### config.mk
export PLATFORM = asap7
export DESIGN_NAME = bmult_share_arbiter
export DESIGN_NICKNAME = d
export VERILOG_FILES = /design/src/rtl/bmult_share_arbiter.sv
export SDC_FILE = /design/constraint.sdc
export NUM_CORES = 1
export LEC_CHECK = 0
export ABC_AREA = 1
export BUFFER_PORTS_ARGS = -buffer_cell BUFx2_ASAP7_75t_R
export CAP_MARGIN = 10
export CORE_AREA = 3 3 30.1 30.3
export CORNER = BC
export CTS_BUF_LIST = BUFx4_ASAP7_75t_R BUFx8_ASAP7_75t_R BUFx16f_ASAP7_75t_R
export CTS_CLUSTER_SIZE = 10
export DETAILED_ROUTE_END_ITERATION = 7
export DIE_AREA = 0 0 33.1 33.3
export GPL_TIMING_DRIVEN = 0
export HOLD_SLACK_MARGIN = 12.0
export SETUP_SLACK_MARGIN = 10.0
export SLEW_MARGIN = 10
export SYNTH_ARGS = -nofsm -noshare
export SYNTH_HDL_FRONTEND = slang
export SYNTH_SLANG_ARGS = --single-unit
### constraint.sdc
# times in ps, capacitances in fF
create_clock -name clk -period 340 [get_ports clk]
set_input_delay 68 -clock clk [delete_from_list [all_inputs] [get_ports clk]]
set_output_delay 68 -clock clk [all_outputs]
set_load 2 [all_outputs]
### src/rtl/bmult_share_arbiter.sv
// Round-robin share of one pipelined multiplier among NUM_REQ requesters.
// Products return through an in-order response FIFO; issue is credit-limited so the FIFO never overflows.
module bmult_share_arbiter #(
  parameter int NUM_REQ    = 4,
  parameter int AW         = 22,
  parameter int BW         = 22,
  parameter int MULT_LAT   = 1,
  parameter int FIFO_DEPTH = 4
) (
  input  logic                       clk,
  input  logic                       rst_n,
  input  logic [NUM_REQ-1:0]         req_valid,
  output logic [NUM_REQ-1:0]         req_ready,
  input  logic [NUM_REQ*AW-1:0]      req_a,
  input  logic [NUM_REQ*BW-1:0]      req_b,
  output logic [AW-1:0]              mult_a,
  output logic [BW-1:0]              mult_b,
  input  logic [AW+BW-1:0]           mult_p,
  output logic                       rsp_valid,
  input  logic                       rsp_ready,
  output logic [$clog2(NUM_REQ)-1:0] rsp_id,
  output logic [AW+BW-1:0]           rsp_p,
  output logic                       busy
);

  localparam int IDW = $clog2(NUM_REQ);
  localparam int PW  = (FIFO_DEPTH > 1) ? $clog2(FIFO_DEPTH) : 1;
  localparam int CW  = $clog2(FIFO_DEPTH + MULT_LAT + 1) + 1;
  localparam int PRW = AW + BW;

  logic [IDW-1:0]      r_ptr;
  logic [AW-1:0]       r_a;
  logic [BW-1:0]       r_b;
  logic [MULT_LAT-1:0] r_tag_v;
  logic [IDW-1:0]      r_tag_id [MULT_LAT];
  logic [CW-1:0]       r_inflight;
  logic [CW-1:0]       r_occ;
  logic [PW-1:0]       r_wr;
  logic [PW-1:0]       r_rd;
  logic [IDW-1:0]      r_mem_id [FIFO_DEPTH];
  logic [PRW-1:0]      r_mem_p  [FIFO_DEPTH];

  logic           w_issue_ok;
  logic           w_found;
  logic           w_hit;
  logic [IDW-1:0] w_cand;
  logic [IDW-1:0] w_win;
  logic           w_issue;
  logic           w_push;
  logic           w_pop;

  function automatic logic [PW-1:0] f_inc(input logic [PW-1:0] p);
    f_inc = (p == PW'(FIFO_DEPTH - 1)) ? {PW{1'b0}} : p + PW'(1);
  endfunction

  // Credits count only registered state, so a pop frees its slot one cycle later.
  assign w_issue_ok = rst_n & ((r_inflight + r_occ) < CW'(FIFO_DEPTH));
  assign w_issue    = w_found & w_issue_ok;
  assign w_push     = r_tag_v[MULT_LAT-1];
  assign w_pop      = rsp_valid & rsp_ready;

  // Round-robin search starting one past the last winner.
  always_comb begin
    w_found = 1'b0;
    w_win   = {IDW{1'b0}};
    w_cand  = {IDW{1'b0}};
    w_hit   = 1'b0;
    for (int k = 1; k <= NUM_REQ; k++) begin
      w_cand  = IDW'((int'(r_ptr) + k) % NUM_REQ);
      w_hit   = req_valid[w_cand] & ~w_found;
      w_win   = w_hit ? w_cand : w_win;
      w_found = w_found | w_hit;
    end
  end

  assign req_ready = w_issue ? ({{(NUM_REQ-1){1'b0}}, 1'b1} << w_win) : {NUM_REQ{1'b0}};

  // Operand registers feeding the multiplier, plus the arbitration pointer.
  always_ff @(posedge clk or negedge rst_n) begin
    if (!rst_n) begin
      r_a   <= {AW{1'b0}};
      r_b   <= {BW{1'b0}};
      r_ptr <= {IDW{1'b0}};
    end else if (w_issue) begin
      r_a   <= req_a[w_win*AW +: AW];
      r_b   <= req_b[w_win*BW +: BW];
      r_ptr <= w_win;
    end
  end

  // Requester-id tags travel alongside the multiplier pipeline.
  always_ff @(posedge clk or negedge rst_n) begin
    if (!rst_n) begin
      r_tag_v    <= {MULT_LAT{1'b0}};
      r_inflight <= {CW{1'b0}};
      for (int i = 0; i < MULT_LAT; i++) r_tag_id[i] <= {IDW{1'b0}};
    end else begin
      r_tag_v[0]  <= w_issue;
      r_tag_id[0] <= w_win;
      for (int i = 1; i < MULT_LAT; i++) begin
        r_tag_v[i]  <= r_tag_v[i-1];
        r_tag_id[i] <= r_tag_id[i-1];
      end
      r_inflight <= r_inflight + CW'(w_issue) - CW'(w_push);
    end
  end

  // Response FIFO; simultaneous push and pop leave the occupancy unchanged.
  always_ff @(posedge clk or negedge rst_n) begin
    if (!rst_n) begin
      r_wr  <= {PW{1'b0}};
      r_rd  <= {PW{1'b0}};
      r_occ <= {CW{1'b0}};
      for (int i = 0; i < FIFO_DEPTH; i++) begin
        r_mem_id[i] <= {IDW{1'b0}};
        r_mem_p[i]  <= {PRW{1'b0}};
      end
    end else begin
      if (w_push) begin
        r_mem_id[r_wr] <= r_tag_id[MULT_LAT-1];
        r_mem_p[r_wr]  <= mult_p;
        r_wr           <= f_inc(r_wr);
      end
      if (w_pop) begin
        r_rd <= f_inc(r_rd);
      end
      r_occ <= r_occ + CW'(w_push) - CW'(w_pop);
    end
  end

  assign mult_a    = r_a;
  assign mult_b    = r_b;
  assign rsp_valid = (r_occ != {CW{1'b0}});
  assign rsp_id    = r_mem_id[r_rd];
  assign rsp_p     = r_mem_p[r_rd];
  assign busy      = (r_inflight != {CW{1'b0}}) | (r_occ != {CW{1'b0}});

endmodule

==> results.py, run 1 <==
metrics = {
    "status": {
        "outcome": "finished, violations left",
        "violations": "setup timing",
    },
    "setup_path": {
        "cp_num_buf_inv": 5,
        "path_depth": 12,
        "cp_slowest_stage_delay_ps": 42,
        "worstPathRequired_ps": 272,
        "crit_arrival_ps": 301,
        "critical_path.cell_chain": "BUFx6f > BUFx12f > OAI21x1 > NOR2x1 > NAND2x1 > NOR2x1 > BUFx6f > OAI21x1 > BUFx6f > NOR2x2 > AND2x4 > BUFx6f",
        "path_class": "register to output pin",
        "cp_max_fo": 5,
        "crit_family": "buffers and inverters",
        "crit_slowest_cell": "DFFASRHQNx1",
        "cpMostUsedCell": "BUFx6f",
        "cp-start-kind": "register",
        "critPathCaptureType": "output pin",
        "r2r_cells": 13,
    },
    "min_path": {
        "hp-class": "input pin to register",
        "min_path_cells": 5,
    },
    "timing": {
        "fmax_mhz": 2710,
        "rsz0062_at_grt": "yes",
        "drv_slew": 0,
        "finClkSkew_ps": 7.83,
        "hold_viol": 0,
        "layout_setup_ws_ps": -28.5,
        "setup_viol": 4,
        "hold_ws_ps": 18.8,
        "max_slew_margin_pct": 56.3,
        "fin_setup_tns_ps": -103,
        "tightest_slew_ps": 140,
        "finalCriticalPeriod_ps": 369,
        "fin_crit_sh_pct": 108,
    },
    "cts": {
        "cts_buffer_depth": 3,
        "numCtsBuffers": 28,
        "cts_tree": "done",
        "clk_latency_ps": 75,
        "cts_max_level": 1,
        "cts-root-buf": "BUFx8",
        "clk_pin_slew_ps": 11,
        "clock_sinks": 245,
    },
    "yosys": {
        "synthCells": 1604,
        "avgSynthCellArea_um2": 0.135,
        "ys_seq_area_share_pct": 42.8,
        "synthTopCellsByArea": "DFFASRHQNx1 (43%), NAND2x1 (12%), OA21x2 (9.3%)",
        "yosys_warnings": 1,
        "yosys.area.top_type": "DFFASRHQNx1",
        "synth_seq_cells": 245,
        "synth.distinct_cells": 29,
        "synth_area_um2": 217,
        "synth_top_area_share_pct": 42.8,
    },
    "global_route": {
        "use_m2_pct": 15.0,
        "grt_pass1_wl_mm": 9.93,
        "grt_pass1_vias": 15976,
        "globalRoute.totalOverflow": 0,
        "grt.busiest_layer": "M2",
        "grt_util_m3_pct": 13.0,
        "grtUsagem4_pct": 5.72,
        "grt_max_degree": 40,
        "grt_use_total_pct": 7.19,
    },
    "floorplanning": {
        "rows": 100,
        "core_um2": 730,
        "io_pins": 323,
        "die_h_um": 33.3,
        "fp.dieW_um": 33.1,
        "initial_utilization_pct": 29.7,
        "die-area_um2": 1100,
    },
    "detailed_routing": {
        "routed_via_density": 6.66,
        "drcViolationCount": 0,
        "wirelength_mm": 6.83,
        "wire_per_inst_um": 2.67,
        "drtAntennaViolNets": 0,
        "vias": 17056,
        "drt_iter0_markers": 264,
        "drtPass1Iterations": 4,
    },
    "layout": {
        "drive_gt1_share_pct": 35.0,
        "final_common_cell": "BUFx2",
        "fin_util_pct": 38.1,
        "antenna_cells": 0,
        "fill_cells": 3609,
        "syn_to_final_growth_pct": 28.2,
        "layout_common_cells": "BUFx2 (487), NAND2x1 (304), DFFASRHQNx1 (245), TIEHIx1 (245), AO21x1 (210)",
        "final_net_count": 2538,
    },
    "pwr": {
        "leakagePower_nw": 137,
        "powerDensity_nw_per_um2": 33800,
        "vdd_drop_max_mv": 11.8,
    },
    "placement": {
        "dp_hpwl_mm": 5.14,
        "io_buffers": 322,
        "globalplace.congestion": 0.566,
    },
    "flow_run": {
        "cap_violations": 0,
    },
}
==> tightest hold or removal path: cells and delay by family <==
kind                   cells  cell delay [ps]
buffers and inverters      2               16
and+or+nand+nor            2               15
AOI/OAI and AO/OA          1                7
==> synth_stat cells (all sizes together) <==
cell type,count
AND3,13
NAND3,24
OA21,197
OAI21,28
XOR2,14
AND4,2
BUF,114
AND2,4
OR5,1
AO21,210
NOR3,23
XNOR2,5
AOI211,1
OR2,1
TIEHI,1
INV,156
AND5,1
AOI21,147
NAND2,307
DFFASRHQN,245
NOR2,108
FA,2
==> logic make-up after synthesis <==
family	synth area share [%]
other cells	0.0201
compound gates	27.2
fa+ha+maj	0.188
simple gates	21.2
xor+xnor	1.41
flops	42.8
buf+inv	7.19
==> what timing repair did <==
| item | in CTS | in global routing |
|---|---|---|
| endpoints found under the hold margin | 168 | 39 |
| pin swaps | 15 | 9 |
| setup buffers | 27 | 1 |
| cloned | 4 | 0 |
| setup endpoints to repair | 14 | 43 |
| resized for setup | 33 | 8 |
| hold buffers | 65 | 10 |
==> routing by layer <==
| metal | wire (um) | up-vias |
|---|---|---|
| M7 | 0 | - |
| M6 | 0 | 0 |
| M5 | 285 | 2 |
| M4 | 1240 | 160 |
| M3 | 2930 | 1090 |
| M2 | 2370 | 9452 |
| M1 | - | 6352 |
==> flip-flops by register name, indices dropped and copies added (netlist names) <==
name and flops:
r_mem_p 176, mult_a 22, mult_b 22, r_rd 2, r_wr 2, r_occ 4, r_mem_id 8, r_tag_id 2
r_inflight 4, r_ptr 2, r_tag_v 1
==> power by group <==
part / leakage (nW) / switching, mW / internal, mW
logic: 99.0 / 3.20 / 2.61
clock network: 8.88 / 0.460 / 0.725
registers: 29.3 / 0.408 / 2.01
total: 137 / 4.07 / 5.34
==> layout make-up <==
cell class,instances,area (um^2),share of cell area [%]
flip-flops and latches,245,92.9,33.4
repair buffers,432,33.2,11.9
clock buffers,28,8.54,3.07
clock inverters,2,0.467,0.168
plain buffers,113,9.29,3.34
tie cells,245,10.7,3.85
multi-input cells,1088,109,39.1
well taps,251,7.32,2.63
inverters,156,6.95,2.50
==> final timing paths <==
check,from,end,slack (ps)
worst max-delay path,r_ptr[0],req_ready[1],-29
worst min-delay path,req_a[27],mult_a[5],19
worst max register to register,r_ptr[0],mult_b[2],33
worst min register to register,r_mem_id[0],r_mem_id[0],39
max in group asynchronous,rst_n,mult_b[19],244
min in group asynchronous,rst_n,r_mem_p[104],19
==> per-stage QoR <==
stage / cells / power [mW] / worst slack [ps] / cell area, um^2
finish: 2560 / 9.41 / -28.5 / 278
global route: 2560 / 9.79 / -43.7 / 278
CTS: 2550 / 9.46 / -35.6 / 277
detailed placement: 2424 / 7.98 / -102 / 260
global placement: 2421 / 7.95 / -364 / 259
floorplan: 1848 / 6.90 / 24.3 / 228
(Power assumes the default switching activity.)
==> run 2: changes to the inputs <==
--- a/config.mk
+++ b/config.mk
@@ -10,7 +10,6 @@
 export CAP_MARGIN = 10
 export CORE_AREA = 3 3 30.1 30.3
 export CORNER = BC
-export CTS_BUF_LIST = BUFx4_ASAP7_75t_R BUFx8_ASAP7_75t_R BUFx16f_ASAP7_75t_R
 export CTS_CLUSTER_SIZE = 10
 export DETAILED_ROUTE_END_ITERATION = 7
 export DIE_AREA = 0 0 33.1 33.3
==> constraint.sdc (replaced) <==
# times in ps, capacitances in fF
create_clock -name clk -period 340 [get_ports clk]
set_input_delay 17 -clock clk [delete_from_list [all_inputs] [get_ports clk]]
set_output_delay 17 -clock clk [all_outputs]
set_load 2 [all_outputs]
==> results.py, run 2 (synthesis results as in run 1) <==
metrics = {
    "status": {
        "outcome": "completed",
    },
    "detailed_routing": {
        "wl_m4_mm": 1.42,
        "routed_via_density": 6.44,
        "wirelength_m2_mm": 2.59,
        "wire_per_inst_um": 2.40,
        "vias": 22092,
        "drcViolationCount": 0,
        "highest-signal-layer": "M6",
        "wirelength_mm": 8.25,
        "drt_iter0_markers": 314,
        "m3_length_mm": 3.91,
        "drtPass1Iterations": 5,
        "drtAntennaViolNets": 0,
    },
    "timing": {
        "fmax_mhz": 3070,
        "rsz0062_at_grt": "yes",
        "drv_slew": 0,
        "hold_viol": 0,
        "fin_setup_tns_ps": 0,
        "fin_crit_sh_pct": 95.9,
        "hold_ws_ps": 13.0,
        "finalCriticalPeriod_ps": 326,
        "setup_viol": 0,
        "layout_setup_ws_ps": 14.1,
        "tightest_slew_ps": 194,
        "max_slew_margin_pct": 39.2,
        "finClkSkew_ps": 7.57,
    },
    "global_route": {
        "grt_pass1_wl_mm": 10.4,
        "grt_pass1_vias": 18094,
        "grt_max_degree": 78,
        "grt_use_total_pct": 7.38,
        "globalRoute.totalOverflow": 0,
    },
    "layout": {
        "regMostFlops": "r_mem_p",
        "antenna_cells": 0,
        "fin_area_um2": 342,
        "final_common_cell": "BUFx2",
        "drive_gt1_share_pct": 52.8,
        "largest_reg_flops": 176,
        "layout_common_cells": "BUFx2 (1360), NAND2x1 (305), DFFASRHQNx1 (245), TIEHIx1 (245), AO21x1 (210)",
        "syn_to_final_growth_pct": 57.3,
        "fin_util_pct": 46.8,
        "final_cells": 3433,
        "final_net_count": 3411,
    },
    "setup_path": {
        "rrSetupSlack_ps": 14,
        "cp_slowest_stage_delay_ps": 38,
        "cp-start-kind": "register",
        "worstPathRequired_ps": 401,
        "crit_start": "r_ptr[0]",
        "path_class": "register to register",
        "critical_path.cell_chain": "BUFx3 > BUFx3 > NAND2x1 > OAI21x1 > NOR2x1 > NAND2x1 > NOR2x1 > NAND2x1 > NAND2x2 > BUFx3 > BUFx4f > BUFx2 > OAI21x1 > BUFx2 > AOI21x1 > BUFx2",
        "crit_slowest_cell": "DFFASRHQNx1",
        "critPathCaptureType": "register",
        "endpoint": "mult_a[4]",
        "crit_arrival_ps": 387,
        "cp_max_fo": 10,
        "r2r_end": "mult_a[4]",
        "r2r_start": "r_ptr[0]",
        "r2r_cells": 16,
    },
    "pwr": {
        "switchingPower_mw": 4.45,
        "pwr-share-clk_pct": 11.3,
        "p_sw_share_pct": 42.3,
        "power.total_mw": 10.5,
        "seqPwrFrac_pct": 23.0,
        "leakagePower_nw": 177,
        "intPower_mw": 6.07,
        "powerDensity_nw_per_um2": 30800,
        "vdd_drop_max_mv": 12.0,
        "p_comb_share_pct": 65.8,
    },
    "cts": {
        "numCtsBuffers": 28,
        "cts_max_level": 1,
        "cts_tree": "done",
        "clk_latency_ps": 75,
        "cts-root-buf": "BUFx8",
        "cts_buffer_depth": 3,
        "clock_sinks": 245,
        "clk_pin_slew_ps": 9,
    },
    "placement": {
        "place_area_um2": 260,
        "place_ws_ps": -9.98,
        "dp_hpwl_mm": 5.14,
        "globalplace.congestion": 0.566,
        "place_inst": 2424,
        "io_buffers": 322,
    },
    "floorplanning": {
        "die_h_um": 33.3,
        "fp.dieW_um": 33.1,
        "io_pins": 323,
        "core_um2": 730,
        "rows": 100,
        "die-area_um2": 1100,
        "initial_utilization_pct": 29.7,
    },
    "min_path": {
        "hp-class": "input pin to register",
    },
    "flow_run": {
        "cap_violations": 0,
    },
}
-- run 2: cell type report --
type                    count  area (um^2)
flip-flops and latches    245         92.9
clock buffers              28         8.54
fillers                  3296          389
clock inverters             2        0.467
inverters                 156         6.91
well taps                 251         7.32
repair buffers           1304         96.7
multi-input cells        1088          109
plain buffers             114         9.19
tie cells                 245         10.7
-- run 2: metal layers --
layer | track usage [%] | vias up
M1 | - | 8098
M2 | 15.4 | 11986
M3 | 14.0 | 1769
M4 | 5.31 | 237
M5 | 1.64 | 2
M6 | 0 | 0
M7 | 0 | -
-- run 2: how the worst min path moves through the flow --
stage	endpoint	startpoint	slack, ps	cells after the start
after floorplan	mult_a[0]	rst_n	0.1	0
after global placement	r_mem_p[48]	mult_p[4]	38	2
after detailed placement	r_mem_p[50]	rst_n	15	1
after CTS	mult_a[20]	req_a[42]	-39	5
after global routing	r_mem_p[44]	mult_p[0]	12	6
final	r_mem_p[32]	mult_p[32]	13	6
-- run 2: worst max-delay path, delay by kind of cell, from the launching register on --
kind	cells	cell delay (ps)
AO/OA/AOI/OAI	3	40
buffers and inverters	7	144
flip-flops	1	38
AND/OR/NAND/NOR	6	77
-- run 2: timing repair --
item | in CTS | in global routing
endpoints found under the setup margin | 4 | 5
hold endpoints to repair | 356 | 52
setup buffers | 23 | 8
hold buffers | 498 | 449
gates cloned | 1 | 0
pin swaps | 12 | 7
-- run 2: power groups by stage --
stage	registers, mW	logic [mW]	clock network (mW)
6_report	2.42	6.92	1.18
3_5_place_dp	2.43	5.55	0
3_3_place_gp	2.44	5.51	0
5_1_grt	2.45	7.17	1.25
2_1_floorplan	2.39	4.51	0
4_1_cts	2.41	6.31	1.20
==> run 3: changes to the inputs <==
==> constraint.sdc (replaced) <==
# times in ps, capacitances in fF
create_clock -name clk -period 340 [get_ports clk]
set_input_delay 34 -clock clk [delete_from_list [all_inputs] [get_ports clk]]
set_output_delay 34 -clock clk [all_outputs]
set_load 2 [all_outputs]
==> results.py, run 3 (synthesis results as in run 1) <==
metrics = {
    "detailed_routing": {
        "wl_m4_mm": 1.28,
        "wire_per_inst_um": 2.32,
        "m3_length_mm": 3.31,
        "drt_iter0_markers": 368,
        "vias": 19660,
        "wirelength_m2_mm": 2.38,
        "drcViolationCount": 0,
        "wirelength_mm": 7.24,
        "drtAntennaViolNets": 0,
        "drtPass1Iterations": 4,
        "routed_via_density": 6.29,
    },
    "layout": {
        "drive_gt1_share_pct": 47.8,
        "regMostFlops": "r_mem_p",
        "fin_area_um2": 320,
        "final_net_count": 3103,
        "antenna_cells": 0,
        "seq_area_um2": 92.9,
        "fill_cells": 3552,
        "syn_to_final_growth_pct": 47.4,
        "largest_reg_flops": 176,
        "final_common_cell": "BUFx2",
        "final_cells": 3125,
        "layout_common_cells": "BUFx2 (1037), NAND2x1 (302), DFFASRHQNx1 (245), TIEHIx1 (245), AO21x1 (210)",
        "multiInputGateArea_um2": 109,
    },
    "placement": {
        "place_inst": 2424,
        "io_buffers": 322,
        "globalplace.congestion": 0.566,
        "dp_hpwl_mm": 5.14,
        "place_area_um2": 260,
    },
    "pwr": {
        "vdd_drop_max_mv": 11.8,
        "leakagePower_nw": 165,
        "powerDensity_nw_per_um2": 32400,
    },
    "timing": {
        "fmax_mhz": 2980,
        "tightest_slew_ps": 224,
        "hold_viol": 0,
        "max_slew_margin_pct": 30.1,
        "rsz0062_at_grt": "yes",
        "setup_viol": 0,
        "finClkSkew_ps": 7.75,
        "fin_crit_sh_pct": 98.8,
        "fin_setup_tns_ps": 0,
        "finalCriticalPeriod_ps": 336,
        "drv_slew": 0,
    },
    "flow_run": {
        "cap_violations": 0,
    },
    "floorplanning": {
        "io_pins": 323,
        "die-area_um2": 1100,
        "fp.dieW_um": 33.1,
        "initial_utilization_pct": 29.7,
        "die_h_um": 33.3,
        "core_um2": 730,
        "rows": 100,
    },
    "cts": {
        "cts_buffer_depth": 3,
        "clk_latency_ps": 75,
        "numCtsBuffers": 28,
        "cts-root-buf": "BUFx8",
        "clk_pin_slew_ps": 10,
        "clock_sinks": 245,
        "cts_tree": "done",
        "cts_max_level": 1,
    },
    "global_route": {
        "globalRoute.totalOverflow": 0,
        "grt_max_degree": 78,
        "grt_use_total_pct": 7.44,
        "grt_pass1_vias": 18154,
        "grt_pass1_wl_mm": 10.5,
    },
    "min_path": {
        "hp-class": "input pin to async pin",
    },
    "setup_path": {
        "cp_max_fo": 8,
        "worstPathRequired_ps": 306,
        "critPathCaptureType": "output pin",
        "cp_slowest_stage_delay_ps": 42,
        "cp-start-kind": "register",
        "crit_arrival_ps": 302,
        "path_class": "register to output pin",
        "critical_path.cell_chain": "BUFx6f > BUFx12f > OAI21x1 > NOR2x1 > BUFx3 > AOI21x1 > NAND2x1 > NOR2x2 > BUFx6f > BUFx12f > AND3x1 > BUFx3",
        "crit_slowest_cell": "DFFASRHQNx1",
    },
    "status": {
        "outcome": "completed",
    },
}
[run 3: cell types whose count changed in the layout (fill, tap and decap cells not counted), sizes merged]
| cell | change |
|---|---|
| BUF | -308 |
[run 3: cell type report]
| cell class | instances | share of cell area, % |
|---|---|---|
| Sequential cell | 245 | 29.0 |
| Multi-Input combinational cell | 1088 | 34.0 |
| Inverter | 156 | 2.18 |
| Buffer | 113 | 2.97 |
| Clock buffer | 28 | 2.67 |
| Tap cell | 251 | 2.29 |
| Timing Repair Buffer | 997 | 23.3 |
| Tie cell | 245 | 3.35 |
| Clock inverter | 2 | 0.146 |
[run 3: path summary, 6_finish.rpt]
kind | from | to | slack (ps) | cells after the start
max | r_ptr[0] | req_ready[0] | 4 | 12
min in group clk | req_a[0] | mult_a[0] | 15 | 6
min | rst_n | r_mem_p[94] | 14 | 5
max in group asynchronous | rst_n | r_occ[2] | 216 | 8
max reg2reg | r_ptr[0] | mult_b[21] | 18 | 16
min reg2reg | r_mem_id[0] | r_mem_id[0] | 39 | 1
[run 3: power by group]
part	total (mW)	internal [mW]	switching, mW	leakage [nW]
Clock	1.18	0.725	0.460	8.88
Sequential	2.41	2.01	0.408	29.3
Combinational	6.78	3.32	3.45	127
Total	10.4	6.06	4.32	165
[run 3: per-stage QoR]
step	power (mW)	hold WS, ps	utilization [%]	setup WS (ps)
3_5_place_dp	7.98	31.8	35.5	-33.6
5_1_grt	10.8	12.2	43.8	-8.00
6_report	10.4	13.7	43.8	4.11
2_1_floorplan	6.90	17.1	-	58.3
4_1_cts	10.2	-15.1	42.2	-1.61
3_3_place_gp	7.95	38.5	35.4	-296
[run 3: worst max-delay path: cells and delay by family, from the launching register on]
family	cells	cell delay, ps
buf+inv	6	94
flops	1	42
compound gates	2	25
simple gates	4	58
[run 3: repair_timing]
item / CTS / global route
endpoints found under the setup margin: 4 / 46
setup buffers: 26 / 15
cloned: 2 / 1
pin swaps: 15 / 11
hold buffers: 498 / 131
hold endpoints to repair: 336 / 52
[run 3: metal layers]
metal | global-route usage [%] | part of all wire [%] | up-vias
M4 | 5.19 | 18 | 172
M1 | - | - | 7482
M3 | 14.3 | 46 | 1266
M6 | 0 | 0 | 0
M2 | 15.4 | 33 | 10738
M7 | 0 | 0 | -
M5 | 1.66 | 3.5 | 2
